$ cat src/rtl/cadr_clk_pkg.sv
// Shared state type, phase-length table and write-pulse timing for the CADR cycle sequencer.
package cadr_clk_pkg;

    localparam int unsigned CNT_W   = 5;
    localparam int unsigned TICK_NS = 5;

    typedef enum logic [1:0] {
        IDLE   = 2'd0,
        RPHASE = 2'd1,
        WPHASE = 2'd2
    } cyc_state_e;

    // Read-phase lengths indexed by {sspeed1, sspeed0, ilong_n}, replacing the 74S151 tap select.
    localparam int RLEN_TAB [8] = '{32, 32, 28, 20, 25, 17, 23, 15};

    localparam int WLEN_TICKS = 12;
    localparam logic [CNT_W:0] WLEN     = (CNT_W + 1)'(WLEN_TICKS);
    localparam logic [CNT_W:0] WP_START = (CNT_W + 1)'(6);
    localparam logic [CNT_W:0] WP_END   = (CNT_W + 1)'(11);

    function automatic logic [CNT_W:0] rlen_of(input logic [2:0] idx);
        rlen_of = (CNT_W + 1)'(RLEN_TAB[idx]);
    endfunction

    function automatic int rlen_max();
        int m;
        m = 0;
        for (int i = 0; i < 8; i++) begin
            if (RLEN_TAB[i] > m) m = RLEN_TAB[i];
        end
        return m;
    endfunction

endpackage

$ cat src/rtl/cadr_cycle_sequencer_if.sv
// Processor-facing timing bus of the cycle sequencer: speed/control inputs in, phase strobes out.
interface cadr_cycle_sequencer_if;
    import cadr_clk_pkg::*;

    logic [1:0]       sspeed;
    logic             ilong_n;
    logic             hang_n;
    logic             machrun;
    logic             run;
    // step_req is a level held until step_ack (a one-tick pulse); it must drop for a tick before the next step.
    logic             step_req;
    logic             step_ack;
    logic             tpclk;
    logic             tpwp;
    logic             tpr0;
    logic             tprend;
    logic             tpdone;
    logic [CNT_W-1:0] phase_cnt;
    cyc_state_e       state;

    modport master (
        input  sspeed, ilong_n, hang_n, machrun, run, step_req,
        output step_ack, tpclk, tpwp, tpr0, tprend, tpdone, phase_cnt, state
    );

    modport slave (
        output sspeed, ilong_n, hang_n, machrun, run, step_req,
        input  step_ack, tpclk, tpwp, tpr0, tprend, tpdone, phase_cnt, state
    );

endinterface

$ cat src/rtl/cadr_phase_counter.sv
// Saturating tick counter with clear/enable; flags when the next count reaches the last tick of a phase.
module cadr_phase_counter
    import cadr_clk_pkg::*;
(
    input  logic             clk,
    input  logic             rst_n,
    input  logic             clear,
    input  logic             enable,
    input  logic [CNT_W:0]   length,
    output logic [CNT_W-1:0] cnt,
    output logic [CNT_W-1:0] next_cnt,
    output logic             next_at_end
);

    localparam logic [CNT_W-1:0] CNT_MAX = '1;

    always_comb begin
        next_cnt = cnt;
        if (clear) begin
            next_cnt = '0;
        end else if (enable && (cnt != CNT_MAX)) begin
            next_cnt = cnt + 1'b1;
        end
    end

    // next_cnt >= length-1, written without the subtraction so a zero length cannot wrap.
    assign next_at_end = (({1'b0, next_cnt} + 1'b1) >= length);

    always_ff @(posedge clk or negedge rst_n) begin
        if (!rst_n) begin
            cnt <= '0;
        end else begin
            cnt <= next_cnt;
        end
    end

endmodule

$ cat src/rtl/cadr_cycle_sequencer.sv
// Synchronous CADR microcycle sequencer: read phase of selectable length, fixed write phase, run/step/hang control.
module cadr_cycle_sequencer
    import cadr_clk_pkg::*;
(
    input  logic                  clk,
    input  logic                  clock_reset_b,
    cadr_cycle_sequencer_if.master bus
);

    if ((rlen_max() > (1 << CNT_W)) || (WLEN_TICKS > (1 << CNT_W))) begin : g_len_check
        $error("cadr_cycle_sequencer: phase length exceeds counter range");
    end

    cyc_state_e       state_q, state_d;
    logic             stepping_q, step_armed_q;
    logic             tpclk_q, tpwp_q, tpr0_q, tprend_q, tpdone_q, step_ack_q;
    logic             advance, step_start, stepped_done;
    logic [CNT_W:0]   rlen, cnt_len;
    logic [CNT_W-1:0] cnt_q, cnt_d;
    logic             cnt_end_d;

    // Length is re-selected every tick, so a speed/ilong change takes effect mid-phase like the old mux.
    assign rlen         = rlen_of({bus.sspeed, bus.ilong_n});
    assign step_start   = !bus.run && bus.step_req && step_armed_q;
    assign stepped_done = (state_q == WPHASE) && tpdone_q && stepping_q;

    always_comb begin
        state_d = state_q;
        case (state_q)
            IDLE:    if (bus.hang_n && (bus.run || step_start)) state_d = RPHASE;
            RPHASE:  if (tprend_q) state_d = WPHASE;
            WPHASE:  if (tpdone_q) state_d = (!stepping_q && bus.run && bus.hang_n) ? RPHASE : IDLE;
            default: state_d = IDLE;
        endcase
    end

    assign advance = (state_d == state_q) && (state_q != IDLE);
    assign cnt_len = (state_d == WPHASE) ? WLEN : rlen;

    cadr_phase_counter u_counter (
        .clk         (clk),
        .rst_n       (clock_reset_b),
        .clear       (!advance),
        .enable      (advance),
        .length      (cnt_len),
        .cnt         (cnt_q),
        .next_cnt    (cnt_d),
        .next_at_end (cnt_end_d)
    );

    // Outputs are decoded from the next state/count so every strobe comes straight off a flop.
    always_ff @(posedge clk or negedge clock_reset_b) begin
        if (!clock_reset_b) begin
            state_q      <= IDLE;
            stepping_q   <= 1'b0;
            step_armed_q <= 1'b1;
            tpclk_q      <= 1'b0;
            tpwp_q       <= 1'b0;
            tpr0_q       <= 1'b0;
            tprend_q     <= 1'b0;
            tpdone_q     <= 1'b0;
            step_ack_q   <= 1'b0;
        end else begin
            state_q    <= state_d;
            tpclk_q    <= (state_d == RPHASE);
            tpr0_q     <= (state_d == RPHASE) && !advance;
            tprend_q   <= (state_d == RPHASE) && cnt_end_d;
            tpwp_q     <= (state_d == WPHASE) && bus.machrun &&
                          ({1'b0, cnt_d} >= WP_START) && ({1'b0, cnt_d} < WP_END);
            tpdone_q   <= (state_d == WPHASE) && cnt_end_d;
            step_ack_q <= stepped_done;

            if ((state_q == IDLE) && (state_d == RPHASE)) begin
                stepping_q <= !bus.run;
            end else if (stepped_done) begin
                stepping_q <= 1'b0;
            end

            if (!bus.step_req) begin
                step_armed_q <= 1'b1;
            end else if ((state_q == IDLE) && (state_d == RPHASE) && !bus.run) begin
                step_armed_q <= 1'b0;
            end
        end
    end

    assign bus.tpclk     = tpclk_q;
    assign bus.tpwp      = tpwp_q;
    assign bus.tpr0      = tpr0_q;
    assign bus.tprend    = tprend_q;
    assign bus.tpdone    = tpdone_q;
    assign bus.step_ack  = step_ack_q;
    assign bus.phase_cnt = cnt_q;
    assign bus.state     = state_q;

endmodule
$ cat src/flat_wrapper.sv
// flat-port wrapper written by rule: the top's interface ports become plain ports
module cadr_cycle_sequencer_flat import cadr_clk_pkg::*;
  (clk, clock_reset_b, bus_sspeed, bus_ilong_n, bus_hang_n, bus_machrun, bus_run, bus_step_req, bus_step_ack, bus_tpclk, bus_tpwp, bus_tpr0, bus_tprend, bus_tpdone, bus_phase_cnt, bus_state);
  cadr_cycle_sequencer_if bus_i ();
  input  logic clk;
  input  logic clock_reset_b;
  input wire logic [$bits(bus_i.sspeed)-1:0] bus_sspeed;
  input wire logic [$bits(bus_i.ilong_n)-1:0] bus_ilong_n;
  input wire logic [$bits(bus_i.hang_n)-1:0] bus_hang_n;
  input wire logic [$bits(bus_i.machrun)-1:0] bus_machrun;
  input wire logic [$bits(bus_i.run)-1:0] bus_run;
  input wire logic [$bits(bus_i.step_req)-1:0] bus_step_req;
  output wire logic [$bits(bus_i.step_ack)-1:0] bus_step_ack;
  output wire logic [$bits(bus_i.tpclk)-1:0] bus_tpclk;
  output wire logic [$bits(bus_i.tpwp)-1:0] bus_tpwp;
  output wire logic [$bits(bus_i.tpr0)-1:0] bus_tpr0;
  output wire logic [$bits(bus_i.tprend)-1:0] bus_tprend;
  output wire logic [$bits(bus_i.tpdone)-1:0] bus_tpdone;
  output wire logic [$bits(bus_i.phase_cnt)-1:0] bus_phase_cnt;
  output wire logic [$bits(bus_i.state)-1:0] bus_state;
  assign bus_i.sspeed = bus_sspeed;
  assign bus_i.ilong_n = bus_ilong_n;
  assign bus_i.hang_n = bus_hang_n;
  assign bus_i.machrun = bus_machrun;
  assign bus_i.run = bus_run;
  assign bus_i.step_req = bus_step_req;
  assign bus_step_ack = bus_i.step_ack;
  assign bus_tpclk = bus_i.tpclk;
  assign bus_tpwp = bus_i.tpwp;
  assign bus_tpr0 = bus_i.tpr0;
  assign bus_tprend = bus_i.tprend;
  assign bus_tpdone = bus_i.tpdone;
  assign bus_phase_cnt = bus_i.phase_cnt;
  assign bus_state = bus_i.state;
  cadr_cycle_sequencer u_core (.clk(clk), .clock_reset_b(clock_reset_b), .bus(bus_i));
endmodule
$ cat config.mk
export PLATFORM = ihp-sg13g2
export DESIGN_NAME = cadr_cycle_sequencer_flat
export DESIGN_NICKNAME = d
export VERILOG_FILES = /design/src/rtl/cadr_clk_pkg.sv /design/src/rtl/cadr_cycle_sequencer_if.sv /design/src/rtl/cadr_phase_counter.sv /design/src/rtl/cadr_cycle_sequencer.sv /design/src/flat_wrapper.sv
export SDC_FILE = /design/constraint.sdc
export NUM_CORES = 1
export LEC_CHECK = 0
export BUFFER_PORTS_ARGS = -buffer_cell sg13g2_buf_4
export CORE_MARGIN = 24
export CORE_UTILIZATION = 34
export DETAILED_ROUTE_END_ITERATION = 10
export PLACE_DENSITY = 0.6
export RECOVER_POWER = 50
export SLEW_MARGIN = 10
export SYNTH_ARGS = -nofsm -noshare
export SYNTH_HDL_FRONTEND = slang
export SYNTH_HIERARCHICAL = 1
export SYNTH_SLANG_ARGS = --single-unit
$ cat constraint.sdc
create_clock -name clk -period 1.69 [get_ports clk]
set_input_delay 0.169 -clock clk [delete_from_list [all_inputs] [get_ports clk]]
set_output_delay 0.169 -clock clk [all_outputs]
set_load 0.05 [all_outputs]
==> results of run 1 <==
## where the power goes
part	internal (uW)	switching (uW)
clock network	72.1	63.9
logic	267	367
registers	550	45.9
## worst paths after layout
| path | start | to | depth (start not counted) |
|---|---|---|---|
| setup / recovery | u_core/bus.tpclk | u_core/bus.tpdone | 13 |
| hold / removal | bus_machrun | u_core/bus.tpwp | 3 |
| setup reg to reg | u_core/bus.tpclk | u_core/bus.tpdone | 13 |
| hold reg to reg | u_core/step_armed_q | u_core/step_armed_q | 2 |
| max in group asynchronous | clock_reset_b | u_core/bus.tprend | 2 |
| min in group asynchronous | clock_reset_b | u_core/u_counter/cnt[1] | 1 |
## worst max-delay path, cell delays in order, from the launching register on
cell and delay (ns):
sg13g2_dfrbpq_2 0.19, sg13g2_buf_1 0.08, sg13g2_nor3_2 0.12, sg13g2_or2_1 0.17
sg13g2_and4_2 0.21, sg13g2_buf_1 0.08, sg13g2_a22oi_1 0.08, sg13g2_buf_2 0.11
sg13g2_a21o_1 0.11, sg13g2_nand3_1 0.05, sg13g2_nand3_1 0.08, sg13g2_a22oi_1 0.10
sg13g2_o21ai_1 0.10, sg13g2_and2_1 0.09
## what timing repair did
| item | CTS | global route |
|---|---|---|
| endpoints found under the hold margin | 0 | 0 |
| hold buffers | 0 | 0 |
| gates resized for setup | 0 | 10 |
| setup buffers | 0 | 12 |
| setup endpoints to repair | 0 | 3 |
## cell type report
type                            count  area share
Inverter                           19      0.0498
Timing Repair Buffer               40       0.191
Multi-Input combinational cell     88       0.421
Sequential cell                    14       0.315
Clock buffer                        4      0.0232
## per-stage QoR
stage                     worst slack [ns]  hold slack [ns]  total power, uW
after detailed placement            0.0258            0.279             1180
after CTS                          0.00850            0.148             1320
final                               0.0190            0.153             1370
after global placement              0.0491            0.280             1170
after global routing                -0.110            0.154             1450
after floorplan                     0.0295            0.250             1000
## cell usage after synthesis (all sizes together)
master,count
a21o,2
a21oi,8
a221oi,2
a22oi,4
and2,2
and3,2
and4,1
buf,1
dfrbpq,14
inv,19
mux2,2
nand2,10
nand2b,6
nand3,6
nand3b,2
nand4,1
nor2,8
nor2b,7
nor3,6
nor4,1
o21ai,12
or2,3
or3,1
or4,1
xnor2,1
## routing by layer
| layer | vias to the layer above | wire [um] |
|---|---|---|
| Metal1 | 513 | - |
| Metal2 | 423 | 2090 |
| Metal3 | 12 | 1340 |
| Metal4 | 0 | 90 |
| Metal5 | - | 0 |
## cells by family after synthesis
family,Yosys count
flops,14
mux,2
xor+xnor,1
simple gates,57
buf+inv,20
compound gates,28
==> reports/qor.txt, run 1 <==
count of inserted antenna diode cells: 0
number of levels in the clock H-tree: 1
area added between synthesis and finish: 29.3%
clock tree from TritonCTS: done
Register-to-Register Setup Slack: 0.02 ns
IR drop worst, VDD: 3.38 mV
via count of the first global-routing pass: 891
type of the worst min-delay path: in -> reg
GRT Total Usage: 0.0342
simple-gate share of the synthesized area: 0.327
type of origin of the critical path: flop
standard-cell rows: 18
estimated wirelength of the detail-placed design: 2790 um
tapcell count: 0
xor-xnor portion of the synthesized cell area: 0.00858
area fraction in compound gates after synthesis: 0.168
number of instances in the synthesized netlist: 122
Reg with most FFs: u_core/u_counter/cnt
non-filler instance count after layout: 165
number of ports placed on the die boundary: 22
clock transition time at the flip-flop clock pins of the worst setup and hold paths: 0.05 ns
biggest area consumer among synthesized cells: sg13g2_dfrbpq_1
fill cell count: 300
initial drt markers: 32
GR Metal2 Demand/Resource: 0.0946
final estimated routing congestion in global placement: 0.474
sequential cell area fraction in the yosys report: 0.406
aggregate negative setup slack: 0 ns
main combinational cell family by area after synthesis: simple AND/OR/NAND/NOR gates
leakage component of the power: 0.172 uW
Fin. Hold Viols: 0
WP data arrival: 1.73 ns
flip-flop count of the largest register after layout: 5
clock root buffer master: sg13g2_buf_4
routed via count divided by cell count: 5.75
unrepaired setup endpoints after global routing: true
number of buffers added by the clock tree synthesis step: 3
antenna violations before repair: 0
run status: finished clean
Placement Cell Area: 2050 um2
Final min period: 1.67 ns
clk sink count: 14
overall routed net length: 3520 um
starting density of the core: 0.355
critical path peak fanout: 6
Die Span Y: 119 um
Req. time, crit path: 1.75 ns
post-synthesis mux area share: 0.0225
period utilization: 0.989
WL per Instance: 21.3 um
number of slew-limit violations in the final report: 0
clock latency on the worst-skew pair: 0.17 ns
maximum buffer depth of the clock tree: 2
Worst-Margin Slew: 0.231 ns
Inst Count DP: 149
synthesized area per cell: 13.9 um2
total of max-cap violations: 0
max-fanout violation count: 0
register bit count reported by yosys: 14
post-layout util: 0.459
drc violations: 0
portion of synthesized cell area occupied by the leading cell type: 0.406
Antenna Violating Nets Remaining: 0
total core area: 4770 um2
Yosys Warn Count: 5
post-synthesis net count: 131
global routing Metal4 resource utilization: 0
fin nets: 175
pin count of the biggest net entering global routing: 9
count of port buffers added during placement: 21
largest clock skew in the final design: 0.00410 ns
element type at the critical path end: flop
share of cells above drive strength 1: 0.261
maximum clock rate: 0.598 GHz
Max-Slew Margin vs Limit: 0.908
post-synth design cell area: 1690 um2
commonest non-fill, non-tap cell in the layout: sg13g2_buf_1
footprint of the multi-input gates: 920 um2
number of endpoints failing setup at the final stage: 0
First-pass DRT Iterations: 4
Die X-Extent: 119 um
Final Instance Area: 2190 um2
pwr dens: 625 nW/um2
most frequent cells in the layout: sg13g2_buf_1 (22), sg13g2_buf_4 (20), sg13g2_inv_1 (16)
sum of overflow across all layers after global routing: 0
count of cell types in the netlist: 31
most congested layer reported by global routing: Metal2
grt Metal3 use: 0.0479
category of the most critical setup path: reg -> reg
main area contributors after synthesis: sg13g2_dfrbpq_1 (41%), sg13g2_o21ai_1 (6.4%), sg13g2_inv_1 (5.5%)
die outline area: 14000 um2
sequential standard cell area: 689 um2
wire length of the first global-routing pass: 5480 um
total via count after detailed routing: 948
No activity file was read; power rests on OpenSTA's default activity.
==> run 2: changes to the inputs <==
- PLACE_DENSITY: 0.6 -> 0.64
==> reports/qor.txt, run 2 (synthesized netlist as in run 1, its figures left out) <==
launching point of the worst reg2reg path: u_core/bus.tpclk
standard-cell rows: 18
wire length of the first global-routing pass: 5050 um
fraction of power spent switching nets: 0.350
fin nets: 173
total core area: 4770 um2
Crit path largest cell delay: 0.20 ns
antenna violations before repair: 0
die outline area: 14000 um2
number of ports placed on the die boundary: 22
internal power: 891 uW
Max-Slew Margin vs Limit: 0.899
Crit path top cell by count: sg13g2_nor2b_2
Flop pwr share: 0.435
WL per Instance: 21.4 um
Fin. Hold Viols: 0
routed via count divided by cell count: 5.90
footprint of the multi-input gates: 913 um2
tapcell count: 0
commonest non-fill, non-tap cell in the layout: sg13g2_buf_4
Register-to-Register Path Depth: 11
final estimated routing congestion in global placement: 0.487
starting density of the core: 0.355
clock latency on the worst-skew pair: 0.17 ns
endpoint of the worst-slack reg-to-reg timing path: u_core/bus.tprend
GRT Total Usage: 0.0316
fill cell count: 306
Req. time, crit path: 1.74 ns
via count of the first global-routing pass: 874
number of levels in the clock H-tree: 1
Die Span Y: 119 um
max-fanout violation count: 0
pwr dens: 627 nW/um2
endpoint of the most critical setup path: u_core/bus.tprend
element type at the critical path end: flop
number of endpoints failing setup at the final stage: 0
most frequent cells in the layout: sg13g2_buf_4 (23), sg13g2_buf_1 (18), sg13g2_inv_1 (15)
count of inserted antenna diode cells: 0
clock tree from TritonCTS: done
sum of overflow across all layers after global routing: 0
estimated wirelength of the detail-placed design: 2750 um
total of max-cap violations: 0
Die X-Extent: 119 um
Final min period: 1.64 ns
Reg with most FFs: u_core/u_counter/cnt
count of buffering cells on the critical path with inverters included: 0
largest clock skew in the final design: 0.00377 ns
clock transition time at the flip-flop clock pins of the worst setup and hold paths: 0.04 ns
IR drop worst, VDD: 4.84 mV
fraction of power consumed by the clock network: 0.100
gate family responsible for the most delay along the worst path: simple AND/OR/NAND/NOR gates
Worst-Margin Slew: 0.253 ns
total via count after detailed routing: 961
aggregate negative setup slack: 0 ns
total net switching power: 480 uW
First-pass DRT Iterations: 4
clock root buffer master: sg13g2_buf_4
initial drt markers: 54
depth of the critical timing path with buffers and inverters included: 11
clk sink count: 14
share of cells above drive strength 1: 0.270
crit-path cells: nor2b_2, nor2b_2, or2_2, and4_1, a21oi_2, o21ai_1, nor2b_2, nor2b_1, a22oi_1, o21ai_1, nor2b_1
type of origin of the critical path: flop
drc violations: 0
count of port buffers added during placement: 21
area added between synthesis and finish: 29.3%
category of the most critical setup path: reg -> reg
unrepaired setup endpoints after global routing: true
sequential standard cell area: 689 um2
Crit-path slowest cell: sg13g2_dfrbpq_2
maximum buffer depth of the clock tree: 2
share of power burned in combinational logic: 0.465
type of the worst min-delay path: in -> reg
WP data arrival: 1.69 ns
number of buffers added by the clock tree synthesis step: 3
overall routed net length: 3500 um
Worst setup startpoint: u_core/bus.tpclk
period utilization: 0.971
run status: finished clean
Inst Count DP: 148
number of slew-limit violations in the final report: 0
pin count of the biggest net entering global routing: 9
non-filler instance count after layout: 163
CTS Hold Bufs: 0
maximum clock rate: 0.610 GHz
flip-flop count of the largest register after layout: 5
Register-to-Register Setup Slack: 0.05 ns
Antenna Violating Nets Remaining: 0
leakage component of the power: 0.172 uW
critical path peak fanout: 6
[run 2: worst min path at each step]
stage	from	to	slack [ns]	depth (start not counted)
2_1_floorplan	bus_run	u_core/step_armed_q	0.25	1
3_3_place_gp	u_core/step_armed_q	u_core/step_armed_q	0.28	2
3_5_place_dp	u_core/step_armed_q	u_core/step_armed_q	0.29	2
4_1_cts	bus_run	u_core/step_armed_q	0.15	2
5_1_grt	bus_machrun	u_core/bus.tpwp	0.15	3
6_report	bus_run	u_core/step_armed_q	0.16	2
[run 2: timing repair]
action / in CTS / in global routing
gates resized for setup: 2 / 7
setup endpoints to repair: 2 / 3
pin swaps: 1 / 10
setup buffers: 4 / 7
[run 2: final cells by class]
class,count,area share
Sequential cell,14,0.315
Timing Repair Buffer,38,0.193
Multi-Input combinational cell,88,0.417
Clock buffer,4,0.0232
Inverter,19,0.0506
[run 2: per-stage QoR]
step                hold slack [ns]  worst slack [ns]  utilization  area, um2  total power, uW
global placement              0.279            0.0238        0.428       2040             1170
global route                  0.153           -0.0675        0.459       2190             1450
finish                        0.155            0.0496        0.459       2190             1370
detailed placement            0.286           -0.0188        0.428       2040             1180
CTS                           0.154            0.0174        0.447       2130             1330
floorplan                     0.250            0.0295            -       1700             1000
[run 2: power groups by stage]
stage / Sequential (uW) / Clock (uW) / Combinational, uW
floorplan: 681 / 0 / 319
global placement: 607 / 0 / 560
detailed placement: 609 / 0 / 570
CTS: 595 / 141 / 597
global route: 603 / 158 / 690
finish: 596 / 137 / 638
[run 2: routing by layer]
| layer | GRT usage | share of wire | routed length (um) | up-vias |
|---|---|---|---|---|
| Metal1 | - | - | - | 510 |
| Metal2 | 0.0886 | 0.58 | 2040 | 419 |
| Metal3 | 0.0436 | 0.38 | 1330 | 32 |
| Metal4 | 0 | 0.038 | 132 | 0 |
| Metal5 | 0 | 0 | 0 | - |
==> run 3: changes to the inputs <==
- ABC_AREA: not set -> 1
==> reports/qor.txt, run 3 <==
number of buffers added by the clock tree synthesis step: 3
Register-to-Register Path Depth: 15
Max-Slew Margin vs Limit: 0.910
area added between synthesis and finish: 20.9%
Hold EP: u_core/step_armed_q
portion of synthesized cell area occupied by the leading cell type: 0.417
share of cells above drive strength 1: 0.211
routed via count divided by cell count: 5.49
post-synthesis net count: 139
internal power: 822 uW
total net switching power: 512 uW
clock root buffer master: sg13g2_buf_2
total of max-cap violations: 0
IR drop worst, VDD: 3.69 mV
count of buffering cells on the critical path with inverters included: 4
category of the most critical setup path: reg -> reg
Fin. Hold Viols: 0
Yosys Warn Count: 5
source of the worst hold timing path: bus_run
starting density of the core: 0.371
type of origin of the critical path: flop
gate family responsible for the most delay along the worst path: simple AND/OR/NAND/NOR gates
estimated wirelength of the detail-placed design: 2610 um
clock tree from TritonCTS: done
post-layout util: 0.448
number of instances in the synthesized netlist: 130
Crit-path slowest cell: sg13g2_dfrbpq_1
clock latency on the worst-skew pair: 0.17 ns
largest clock skew in the final design: 0.00126 ns
sum of overflow across all layers after global routing: 0
commonest non-fill, non-tap cell in the layout: sg13g2_nand2_1
WL per Instance: 19.4 um
number of levels in the clock H-tree: 1
Die X-Extent: 118 um
Crit path largest cell delay: 0.24 ns
synthesized area per cell: 12.7 um2
share of power burned in combinational logic: 0.474
crit-path cells: nand3b_1, nand2_2, inv_1, buf_1, nor3_2, buf_1, inv_1, nand2_1, nand2_1, nand2_1, nand2_1, nor2_1, nand2_1, nand2_1, nor2b_1
most numerous cell in the Yosys netlist: sg13g2_nand2_1
WP data arrival: 1.62 ns
biggest area consumer among synthesized cells: sg13g2_dfrbpq_1
number of ports placed on the die boundary: 22
period utilization: 0.925
top cells by instance count after synthesis: sg13g2_nand2_1 (33), sg13g2_inv_1 (17), sg13g2_dfrbpq_1 (14)
non-filler instance count after layout: 161
post-synth design cell area: 1650 um2
overall routed net length: 3130 um
Antenna Violating Nets Remaining: 0
fill cell count: 293
antenna violations before repair: 0
launching point of the worst reg2reg path: u_core/bus.state[1]
clk sink count: 14
fraction of power spent switching nets: 0.384
Crit path top cell by count: sg13g2_nand2_1
max-fanout violation count: 0
via count of the first global-routing pass: 839
Final min period: 1.56 ns
count of port buffers added during placement: 21
Reg with most FFs: u_core/u_counter/cnt
standard-cell rows: 17
number of slew-limit violations in the final report: 0
Inst Count DP: 156
drc violations: 0
type of the worst min-delay path: in -> reg
most frequent cells in the layout: sg13g2_nand2_1 (32), sg13g2_inv_1 (17), sg13g2_buf_4 (15)
most common flop cell mapped by yosys: sg13g2_dfrbpq_1
final estimated routing congestion in global placement: 0.483
initial drt markers: 49
GRT Total Usage: 0.0315
count of inserted antenna diode cells: 0
Flop pwr share: 0.454
flip-flop count of the largest register after layout: 5
run status: finished clean
die outline area: 13800 um2
register bit count reported by yosys: 14
maximum clock rate: 0.640 GHz
leakage component of the power: 0.158 uW
count of cell types in the netlist: 20
element type at the critical path end: flop
pwr dens: 670 nW/um2
clock transition time at the flip-flop clock pins of the worst setup and hold paths: 0.07 ns
Req. time, crit path: 1.75 ns
Worst Hold Path Cells: 2
total core area: 4440 um2
Register-to-Register Setup Slack: 0.13 ns
sequential cell area fraction in the yosys report: 0.417
critical path peak fanout: 6
total via count after detailed routing: 884
maximum buffer depth of the clock tree: 2
CTS Hold Bufs: 0
First-pass DRT Iterations: 4
main area contributors after synthesis: sg13g2_dfrbpq_1 (42%), sg13g2_nand2_1 (15%), sg13g2_nand3_1 (6.1%)
Die Span Y: 118 um
Worst-Margin Slew: 0.225 ns
tapcell count: 0
number of endpoints failing setup at the final stage: 0
pin count of the biggest net entering global routing: 9
fin nets: 172
fraction of power consumed by the clock network: 0.072
wire length of the first global-routing pass: 4920 um
endpoint of the worst-slack reg-to-reg timing path: u_core/bus.tprend
[run 3: changes by cell type after synthesis, sizes merged, moves of 2 or more]
cell,change
a21o,-2
a221oi,-2
a22oi,-2
and3,-2
mux2,-2
nand2,+31
nand2b,-2
nand3,+5
nor2,+6
nor3,-2
o21ai,-11
or2,-2
[run 3: per-stage QoR]
| stage | hold slack [ns] | total power, uW | worst slack [ns] | instance area [um2] | TNS [ns] |
|---|---|---|---|---|---|
| floorplan | 0.250 | 1060 | 0.0103 | 1650 | 0 |
| global placement | 0.273 | 1240 | 0.116 | 1990 | 0 |
| detailed placement | 0.276 | 1250 | 0.0841 | 1990 | 0 |
| CTS | 0.141 | 1340 | 0.0492 | 2010 | 0 |
| global route | 0.134 | 1420 | -0.0487 | 1990 | -0.0883 |
| finish | 0.149 | 1330 | 0.127 | 1990 | 0 |
[run 3: cells by family after synthesis]
logic type | after synthesis | share of synthesized area
AND/OR/NAND/NOR | 86 | 0.453
buffers and inverters | 19 | 0.0673
flip-flops | 14 | 0.417
AO/OA/AOI/OAI | 11 | 0.0628
[run 3: final cells by class]
cell class                 count  area (um2)  area share
inverter                      18         103      0.0520
clock buffer                   3        27.2      0.0137
timing repair buffer          29         319       0.160
multi-input combinational     97         853       0.428
sequential                    14         688       0.345
[run 3: how the worst max path moves through the flow]
stage | slack (ns) | endpoint | cells past startpoint | from
after floorplan | 0.01 | u_core/bus.tprend | 13 | u_core/bus.state[1]
final | 0.13 | u_core/bus.tprend | 15 | u_core/bus.state[1]
after detailed placement | 0.08 | u_core/bus.tprend | 13 | u_core/bus.tpclk
after CTS | 0.05 | u_core/bus.tprend | 13 | u_core/bus.tpclk
after global placement | 0.12 | u_core/bus.tprend | 13 | u_core/bus.tpclk
after global routing | -0.05 | u_core/bus.tprend | 12 | u_core/bus.state[1]
[run 3: power by group through the flow]
stage	Clock [uW]	Sequential, uW	Combinational [uW]
final	96.6	606	632
after floorplan	0	695	362
after global routing	116	613	692
after global placement	0	612	626
after detailed placement	0	614	633
after CTS	101	604	635
[run 3: layer usage]
| metal | GRT usage | wire length (um) | up-vias |
|---|---|---|---|
| Metal1 | - | - | 479 |
| Metal2 | 0.0862 | 1790 | 377 |
| Metal3 | 0.0449 | 1250 | 28 |
| Metal4 | 0 | 90 | 0 |
| Metal5 | 0 | 0 | - |
[run 3: what timing repair did]
item                       CTS  global route
setup buffers                0             2
resized for setup            0             2
setup endpoints to repair    0             2
